## config.mk

```make
export PLATFORM = ihp-sg13g2
export DESIGN_NAME = reg_read_ctrl
export DESIGN_NICKNAME = d
export VERILOG_FILES = /design/src/rtl/reg_read_pkg.sv /design/src/rtl/rr_arbiter_2.sv /design/src/rtl/reg_read_ctrl.sv
export SDC_FILE = /design/constraint.sdc
export NUM_CORES = 1
export LEC_CHECK = 0
export BUFFER_PORTS_ARGS = -buffer_cell sg13g2_buf_2
export CAP_MARGIN = 20
export CORE_MARGIN = 30
export CORE_UTILIZATION = 40
export CTS_BUF_LIST = sg13g2_buf_4 sg13g2_buf_8
export CTS_CLUSTER_SIZE = 4
export DETAILED_ROUTE_END_ITERATION = 16
export PLACE_DENSITY = 0.72
export SYNTH_ARGS = -nofsm -noshare
export SYNTH_HDL_FRONTEND = slang
export SYNTH_SLANG_ARGS = --single-unit
```

## constraint.sdc

```tcl
create_clock -name clk -period 0.95 [get_ports clk]
set_input_delay 0.1425 -clock clk [delete_from_list [all_inputs] [get_ports clk]]
set_output_delay 0.1425 -clock clk [all_outputs]
set_load 0.05 [all_outputs]
```

## src/rtl/reg_read_pkg.sv

```systemverilog
// Shared types and constants for the register-bank read controller.
package reg_read_pkg;

  typedef enum logic [1:0] {
    IDLE = 2'd0,
    SEL  = 2'd1,
    RESP = 2'd2
  } state_t;

  localparam logic PORT_A = 1'b0;
  localparam logic PORT_B = 1'b1;

  localparam int DEF_WIDTH = 10;

endpackage

```

## src/rtl/rr_arbiter_2.sv

```systemverilog
// Two-port round-robin arbiter; the priority pointer flips away from each winner.
module rr_arbiter_2
  import reg_read_pkg::*;
(
  input  logic clk,
  input  logic rst,
  input  logic req_a,
  input  logic req_b,
  input  logic en,
  output logic gnt_a,
  output logic gnt_b,
  output logic winner
);

  // Port currently preferred when both request.
  logic ptr;

  // A lone requester always wins; on contention the pointer decides.
  always_comb begin
    gnt_a  = en & req_a & (~req_b | (ptr == PORT_A));
    gnt_b  = en & req_b & (~req_a | (ptr == PORT_B));
    winner = gnt_b ? PORT_B : PORT_A;
  end

  // After any grant, prefer the port that did not just win.
  always_ff @(posedge clk or negedge rst) begin
    if (!rst) begin
      ptr <= PORT_A;
    end else if (gnt_a | gnt_b) begin
      ptr <= (winner == PORT_A) ? PORT_B : PORT_A;
    end
  end

endmodule

```

## src/rtl/reg_read_ctrl.sv

```systemverilog
// Read-side controller for a bank of registers: arbitrates two read clients,
// selects the addressed register, and returns its word on a valid/ready channel.
module reg_read_ctrl
  import reg_read_pkg::*;
#(
  parameter int NREG  = 8,
  parameter int WIDTH = DEF_WIDTH,
  parameter int AW    = 3
) (
  input  logic                  clk,
  input  logic                  rst,
  input  logic                  a_req,
  input  logic [AW-1:0]         a_addr,
  output logic                  a_gnt,
  input  logic                  b_req,
  input  logic [AW-1:0]         b_addr,
  output logic                  b_gnt,
  input  logic [NREG*WIDTH-1:0] reg_data,
  output logic [NREG-1:0]       chosen,
  output logic                  rsp_valid,
  input  logic                  rsp_ready,
  output logic                  rsp_port,
  output logic [WIDTH-1:0]      rsp_data,
  output logic                  err
);

  // Extra bit so the range check also works when NREG == 2**AW.
  localparam logic [AW:0] NREG_W = (AW+1)'(NREG);

  state_t           state;
  logic [AW-1:0]    addr_reg;
  logic             port_reg;
  logic [WIDTH-1:0] rsp_data_reg;
  logic             err_reg;
  logic             rsp_valid_reg;

  logic             arb_en;
  logic             winner;
  logic             in_range;
  logic [WIDTH-1:0] sel_data;

  // Grants only in IDLE, and never while reset is held.
  assign arb_en = (state == IDLE) & rst;

  rr_arbiter_2 u_arb (
    .clk    (clk),
    .rst    (rst),
    .req_a  (a_req),
    .req_b  (b_req),
    .en     (arb_en),
    .gnt_a  (a_gnt),
    .gnt_b  (b_gnt),
    .winner (winner)
  );

  assign in_range = ({1'b0, addr_reg} < NREG_W);

  // One-hot select into the bank, driven only during SEL.
  genvar gi;
  generate
    for (gi = 0; gi < NREG; gi++) begin : g_chosen
      assign chosen[gi] = (state == SEL) && (addr_reg == AW'(gi));
    end
  endgenerate

  // Pick the addressed slice; out-of-range addresses fall through to zero.
  always_comb begin
    sel_data = '0;
    for (int i = 0; i < NREG; i++) begin
      if (addr_reg == AW'(i)) begin
        sel_data = reg_data[i*WIDTH +: WIDTH];
      end
    end
  end

  // Main FSM: latch the winner in IDLE, capture data in SEL, hold in RESP.
  always_ff @(posedge clk or negedge rst) begin
    if (!rst) begin
      state         <= IDLE;
      addr_reg      <= '0;
      port_reg      <= PORT_A;
      rsp_data_reg  <= '0;
      err_reg       <= 1'b0;
      rsp_valid_reg <= 1'b0;
    end else begin
      case (state)
        IDLE: begin
          if (a_gnt | b_gnt) begin
            addr_reg <= (winner == PORT_B) ? b_addr : a_addr;
            port_reg <= winner;
            state    <= SEL;
          end
        end
        SEL: begin
          // Bank registers update on this same edge, so the pre-write value is taken.
          rsp_data_reg  <= in_range ? sel_data : '0;
          err_reg       <= ~in_range;
          rsp_valid_reg <= 1'b1;
          state         <= RESP;
        end
        RESP: begin
          if (rsp_ready) begin
            rsp_valid_reg <= 1'b0;
            state         <= IDLE;
          end
        end
        default: state <= IDLE;
      endcase
    end
  end

  assign rsp_valid = rsp_valid_reg;
  assign rsp_data  = rsp_data_reg;
  assign rsp_port  = port_reg;
  assign err       = err_reg;

endmodule

```

==> results of run 1 <==
## worst paths after layout
path	cells past startpoint	from	to	slack, ns
min in group asynchronous	1	rst	rsp_port	0.14
worst min-delay path	2	rsp_ready	state[1]	0.11
worst max register to register	6	addr_reg[2]	rsp_data[2]	-0.01
max in group asynchronous	3	rst	rsp_data[7]	0.31
worst max-delay path	5	state[0]	chosen[5]	-0.08
worst min register to register	2	rsp_port	rsp_port	0.30
## report_power, final
part	switching [mW]	internal, mW
clock	0.192	0.200
combinational	1.96	2.21
sequential	0.151	1.54
## area by class of cell
cell class	instances	area (sq um)	share of cell area [%]
timing repair buffer	175	2000	41.3
multi-input combinational	146	1780	36.8
sequential	18	891	18.4
inverter	14	78.0	1.61
clock buffer	5	72.6	1.50
clock inverter	2	10.9	0.225
tie	1	7.26	0.150
## kinds of logic (layout without fill, tap and decap cells)
logic type / count (synthesis) / after routing
flip-flops: 18 / 18
buffers and inverters: 32 / 196
AO/OA/AOI/OAI: 48 / 48
multiplexers: 19 / 19
AND/OR/NAND/NOR: 79 / 79
other: 1 / 1
## per-layer routing
metal	routed length [um]	vias to the layer above	share of wire [%]
Metal1	-	1041	-
Metal2	5740	879	55
Metal3	4520	39	43
Metal4	183	0	1.8
Metal5	0	-	0
## timing repair
| item | in CTS | in global routing |
|---|---|---|
| setup buffers | 15 | 13 |
| pin swaps | 16 | 18 |
| gates resized for setup | 44 | 22 |
| endpoints found under the setup margin | 16 | 21 |
## layout by cell type, fill, tap and decap left out, drive strengths merged
| master | instances |
|---|---|
| buf | 180 |
| nand2 | 19 |
| a21oi | 18 |
| dfrbpq | 18 |
| a22oi | 16 |
| inv | 16 |
| mux2 | 13 |
| nand2b | 12 |
| nor2 | 11 |
| nand3 | 10 |
| o21ai | 7 |
| nor2b | 7 |
| and2 | 6 |
| mux4 | 6 |
| nand3b | 5 |
| nor3 | 4 |
| a221oi | 4 |
| a21o | 3 |
| and4 | 2 |
| nor4 | 1 |
| or2 | 1 |
| and3 | 1 |
| tielo | 1 |
## stage by stage
stage	worst slack (ns)	area (sq um)	hold slack (ns)	instances
floorplan	-0.0804	3080	0.224	197
global route	-0.112	4840	0.109	361
finish	-0.0752	4840	0.105	361
CTS	-0.0823	4610	0.0987	350
detailed placement	-0.0675	4100	0.291	328
global placement	0.00133	4100	0.288	328
## worst max-delay path, cell delays in order (launching register included)
cell      delay [ns]
dfrbpq_2        0.21
nor2b_2         0.13
nand2_2         0.10
buf_1           0.09
nor2_2          0.07
buf_8           0.10
==> qor.txt, run 1 <==
Buffers on Ports -> 112
outcome -> complete, but fails checks
flip-flop count of the largest register after layout -> 10
total chip power -> 6.25 mW
via-per-instance ratio -> 5.43
number of maximum-capacitance constraint violations -> 0
vias in the first global route -> 1934
number of design-rule violations left by the first detailed-router iteration -> 106
worst min-delay path class -> in2reg
violations in the final reports -> setup timing
setup slack of the critical path after layout -> -0.0752 ns
critical path startpoint category -> flip-flop
time the final worst path needs with I/O delays and setup -> 1.03 ns
routing usage on Metal2 -> 15.3%
peak clock frequency supported by timing -> 975 MHz
Metal3 usage -> 9.69%
final cycle utilization of the critical path -> 108%
number of cell rows -> 22
Critical Path AT -> 0.88 ns
CTS Hold Bufs -> 0
CTS sink count -> 18
Max clock buf depth -> 2
portion of netlist area occupied by mux cells -> 15.7%
most frequent cell after synthesis -> nand2_1
CTS Root Buffer Type -> buf_4
DR DRC count -> 0
Worst EP required -> 0.81 ns
XOR/XNOR share of the synthesized area -> 0%
cell type contributing the most total cell area after synthesis -> dfrbpq_1
sort of element at the end of the critical path -> output pin
final setup violation count -> 12
unrepaired setup endpoints after global routing -> yes
worst ir drop on vdd -> 0.0202 V
number of placed I/O pins -> 114
area added between synthesis and finish -> 60.2%
number of standard cells after synthesis -> 197
chip width -> 147 um
number of buffers created by CTS -> 5
setup total negative slack -> -0.500 ns
initial antenna violation count -> 0
Net count, final -> 452
number of synthesis warnings -> 1
main combinational cell family by area after synthesis -> simple AND/OR/NAND/NOR gates
post-layout util -> 67.3%
clock-pin slew reported for the worst setup and hold paths after clock tree synthesis -> 0.04 ns
WS Path Type -> reg2out
number of synthesized register bits -> 18
dpl hpwl -> 8530 um
clock insertion delay at the later pin of the skew report -> 0.19 ns
synthesized netlist net count -> 288
total wire length -> 10400 um
wire length of the first global-routing pass -> 14200 um
fill count -> 339
pin count of the biggest net entering global routing -> 9
Crit Path Max Fanout -> 4
Placeable Area -> 7190 sq um
Final Wtd Congestion -> 0.584
fraction of final layout cells sized beyond drive strength 1 -> 49.9%
global routing Metal4 resource utilization -> 0%
combined global-route utilization of all metal layers -> 6.08%
most used flip-flop cell after synthesis -> dfrbpq_1
number of levels in the clock H-tree -> 2
Pwr Density -> 1290 nW/um^2
aggregate global routing overflow -> 0
post-synthesis area per instance -> 15.3 sq um
busiest layer in global routing -> Metal2
number of library cell types mapped by synthesis -> 31
final max-slew violation count -> 0
initial standard-cell utilization of the core -> 42.0%
Slew HR -> 89.6%
Fin. Hold Viols -> 0
count of TritonRoute iterations in the first routing pass -> 4
pins over their fanout limit -> 0
post-synthesis compound-gate area fraction -> 16.4%
netlist area before placement -> 3020 sq um
proportion of netlist area held by the largest area contributor -> 29.2%
die area -> 21600 sq um
part of the Yosys area used for sequential elements -> 29.2%
Final ANT Viol Nets -> 0
commonest cells in the netlist -> 19 x nand2_1, 18 x a21oi_1, 18 x dfrbpq_1, 16 x a22oi_1, 13 x inv_1
tap cell instance count -> 0
die outline height -> 147 um
Tightest Pin Transition -> 0.261 ns
CTS tree -> done
n_diodes -> 0
final setup skew -> 0.00516 ns
routed length per instance -> 28.9 um
Pleak -> 199 nW
top area cells in the synthesized netlist -> dfrbpq_1 29%, mux4_1 7.6%, buf_8 7.0%
total via count in the routed design -> 1959
share of synthesized cell area in and, or, nand and nor gates -> 23.4%
Power figures use the tool's default switching activity.
==> run 2, diff against run 1 <==
Settings changed: PLACE_DENSITY 0.72 to 0.73, SYNTH_HIERARCHICAL set to 1.
==> qor.txt, run 2 <==
outcome -> complete, but fails checks
violations in the final reports -> setup timing
number of standard cells after synthesis -> 184 (-6.6%)
Net count, final -> 437 (-3.3%)
top area cells in the synthesized netlist -> dfrbpq_1 31%, mux4_1 7.9%, mux2_1 6.3%
Pwr Density -> 1270 nW/um^2 (-1.8%)
top library cells by usage in the layout, fill and taps aside -> 110 x buf_2, 26 x buf_1, 24 x buf_8
total chip power -> 6.21 mW (-0.56%)
destination of the worst hold path -> state[1]
CTS tree -> done
aggregate global routing overflow -> 0 (unchanged)
Max clock buf depth -> 2 (unchanged)
number of cell rows -> 22 (unchanged)
flip-flop count of the largest register after layout -> 10 (unchanged)
Final ANT Viol Nets -> 0 (unchanged)
WS Path Type -> reg2reg
DR DRC count -> 0 (unchanged)
number of design-rule violations left by the first detailed-router iteration -> 90 (-15%)
Tightest Pin Transition -> 0.246 ns (-0.0146 ns)
worst min-delay path class -> in2reg
proportion of netlist area held by the largest area contributor -> 30.6% (+1.3 points)
wire length of the first global-routing pass -> 14500 um (+2.2%)
CTS Root Buffer Type -> buf_4
time the final worst path needs with I/O delays and setup -> 1.10 ns (+0.0746 ns)
Placeable Area -> 7030 sq um (-2.2%)
worst ir drop on vdd -> 0.00942 V (-53%)
pins over their fanout limit -> 0 (unchanged)
most frequent standard cell in the layout excluding fill and tap cells -> buf_2
endpoint of the worst register-to-register path -> rsp_port
Final Wtd Congestion -> 0.599 (+2.6%)
number of buffers created by CTS -> 5 (unchanged)
fraction of final layout cells sized beyond drive strength 1 -> 55.5% (+5.6 points)
final setup skew -> 0.00538 ns (+0.000213 ns)
number of synthesized register bits -> 18 (unchanged)
Buffers on Ports -> 112 (unchanged)
startpoint of the worst setup timing path -> state[1]
die area -> 21000 sq um (-2.6%)
post-synthesis area per instance -> 15.7 sq um (+2.4%)
pin count of the biggest net entering global routing -> 9 (unchanged)
CTS sink count -> 18 (unchanged)
hold slack final -> 0.108 ns (+0.00289 ns)
vias in the first global route -> 1972 (+2.0%)
total wire length -> 10400 um (about the same)
commonest cells in the netlist -> 18 x dfrbpq_1, 14 x a21oi_1, 14 x inv_1, 13 x a22oi_1, 12 x nand2b_1
area added between synthesis and finish -> 69.6%
initial standard-cell utilization of the core -> 41.1% (-0.93 points)
chip width -> 145 um (-1.3%)
synthesized netlist net count -> 275 (-4.5%)
Fin. Hold Viols -> 0 (unchanged)
peak clock frequency supported by timing -> 909 MHz (-6.8%)
number of synthesis warnings -> 4 (+3)
initial antenna violation count -> 0 (unchanged)
Pleak -> 187 nW (-6.2%)
number of library cell types mapped by synthesis -> 29 (-6.5%)
critical path startpoint category -> flip-flop
number of maximum-capacitance constraint violations -> 0 (unchanged)
most frequent cell after synthesis -> dfrbpq_1
Worst Reg2Reg Path Length in Cells -> 7 (+1)
count of TritonRoute iterations in the first routing pass -> 4 (unchanged)
routed length per instance -> 30.1 um (+4.3%)
netlist area before placement -> 2890 sq um (-4.4%)
clock-pin slew reported for the worst setup and hold paths after clock tree synthesis -> 0.04 ns (about the same)
most used flip-flop cell after synthesis -> dfrbpq_1
CTS Hold Bufs -> 0 (unchanged)
clock insertion delay at the later pin of the skew report -> 0.19 ns (about the same)
via-per-instance ratio -> 5.46 (+0.61%)
number of placed I/O pins -> 114 (unchanged)
final setup violation count -> 18 (+6)
setup slack of the critical path after layout -> -0.150 ns (-0.0746 ns)
Crit Reg-Reg Startpoint -> state[1]
Slew HR -> 90.2% (+0.58 points)
sort of element at the end of the critical path -> flip-flop
number of levels in the clock H-tree -> 2 (unchanged)
part of the Yosys area used for sequential elements -> 30.6% (+1.3 points)
setup slack of the most critical reg-to-reg path -> -0.15 ns (-0.14 ns)
critical hold path startpoint -> rsp_ready
final max-slew violation count -> 0 (unchanged)
total via count in the routed design -> 1889 (-3.6%)
unrepaired setup endpoints after global routing -> yes
cell type contributing the most total cell area after synthesis -> dfrbpq_1
Crit Path Max Fanout -> 2 (-2)
combined global-route utilization of all metal layers -> 6.33% (+0.25 points)
Worst EP required -> 1.02 ns (+0.21 ns)
Critical Path AT -> 1.17 ns (+0.29 ns)
dpl hpwl -> 8600 um (+0.90%)
final cycle utilization of the critical path -> 116% (+7.8 points)
fill count -> 327 (-3.5%)
die outline height -> 145 um (-1.3%)
tap cell instance count -> 0 (unchanged)
n_diodes -> 0 (unchanged)
Hold Path Cell Cnt -> 2 (unchanged)
==> run 2: metal layers <==
metal,GRT usage (%),vias up,routed length [um]
Metal5,0,-,14
Metal3,10.3,57,4510
Metal4,0.169,2,364
Metal2,15.4,825,5540
Metal1,-,1005,-
==> run 2: per-stage QoR <==
| step | TNS (ns) | std cells | instance area (sq um) | setup slack [ns] | util, % |
|---|---|---|---|---|---|
| 4_1_cts | -1.47 | 343 | 4660 | -0.124 | 66.3 |
| 5_1_grt | -2.83 | 346 | 4900 | -0.204 | 69.7 |
| 3_3_place_gp | -0.803 | 324 | 4150 | -0.144 | 59.1 |
| 2_1_floorplan | -0.881 | 184 | 2960 | -0.241 | - |
| 6_report | -1.77 | 346 | 4900 | -0.150 | 69.7 |
| 3_5_place_dp | -1.16 | 324 | 4150 | -0.185 | 59.1 |
==> run 2: cell type report <==
cell class                      instances  area (sq um)  area share [%]
Clock buffer                            5          72.6            1.48
Clock inverter                          2          10.9           0.222
Inverter                               16          96.2            1.96
Multi-Input combinational cell        135          1750            35.8
Sequential cell                        18           891            18.2
Tie cell                                1          7.26           0.148
Timing Repair Buffer                  169          2070            42.2
==> run 2: kinds of logic (layout without fill, tap and decap cells) <==
kind of cell	Yosys count	count (layout)	synth area share (%)
other	1	1	0.251
and+or+nand+nor	62	62	18.7
AOI/OAI and AO/OA	50	50	18.7
DFF	18	18	30.6
muxes	23	23	19.0
buffers and inverters	30	192	12.8
==> run 2: worst max-delay path by stage <==
stage                   to  cells past startpoint
2_1_floorplan     rsp_port                      6
3_3_place_gp   addr_reg[2]                     10
3_5_place_dp   addr_reg[2]                     10
4_1_cts          chosen[1]                      5
5_1_grt        addr_reg[2]                      8
6_report          rsp_port                      7
==> run 2: what timing repair did <==
item                       4_1_cts  5_1_grt
setup buffers                   14        7
setup endpoints to repair       24       24
pin swaps                       10       12
resized for setup               50       35
==> run 2: critical path: stages, from the launching register on <==
cell and delay (ns):
dfrbpq_2 0.20, nor3_2 0.14, and2_1 0.13, and2_2 0.11, nor2_2 0.03, nor3_2 0.10
buf_1 0.10, mux2_1 0.16
==> run 2: power breakdown <==
| part | internal, mW | switching [mW] |
|---|---|---|
| logic | 2.27 | 1.91 |
| clock network | 0.200 | 0.182 |
| registers | 1.52 | 0.139 |
| total | 3.99 | 2.23 |
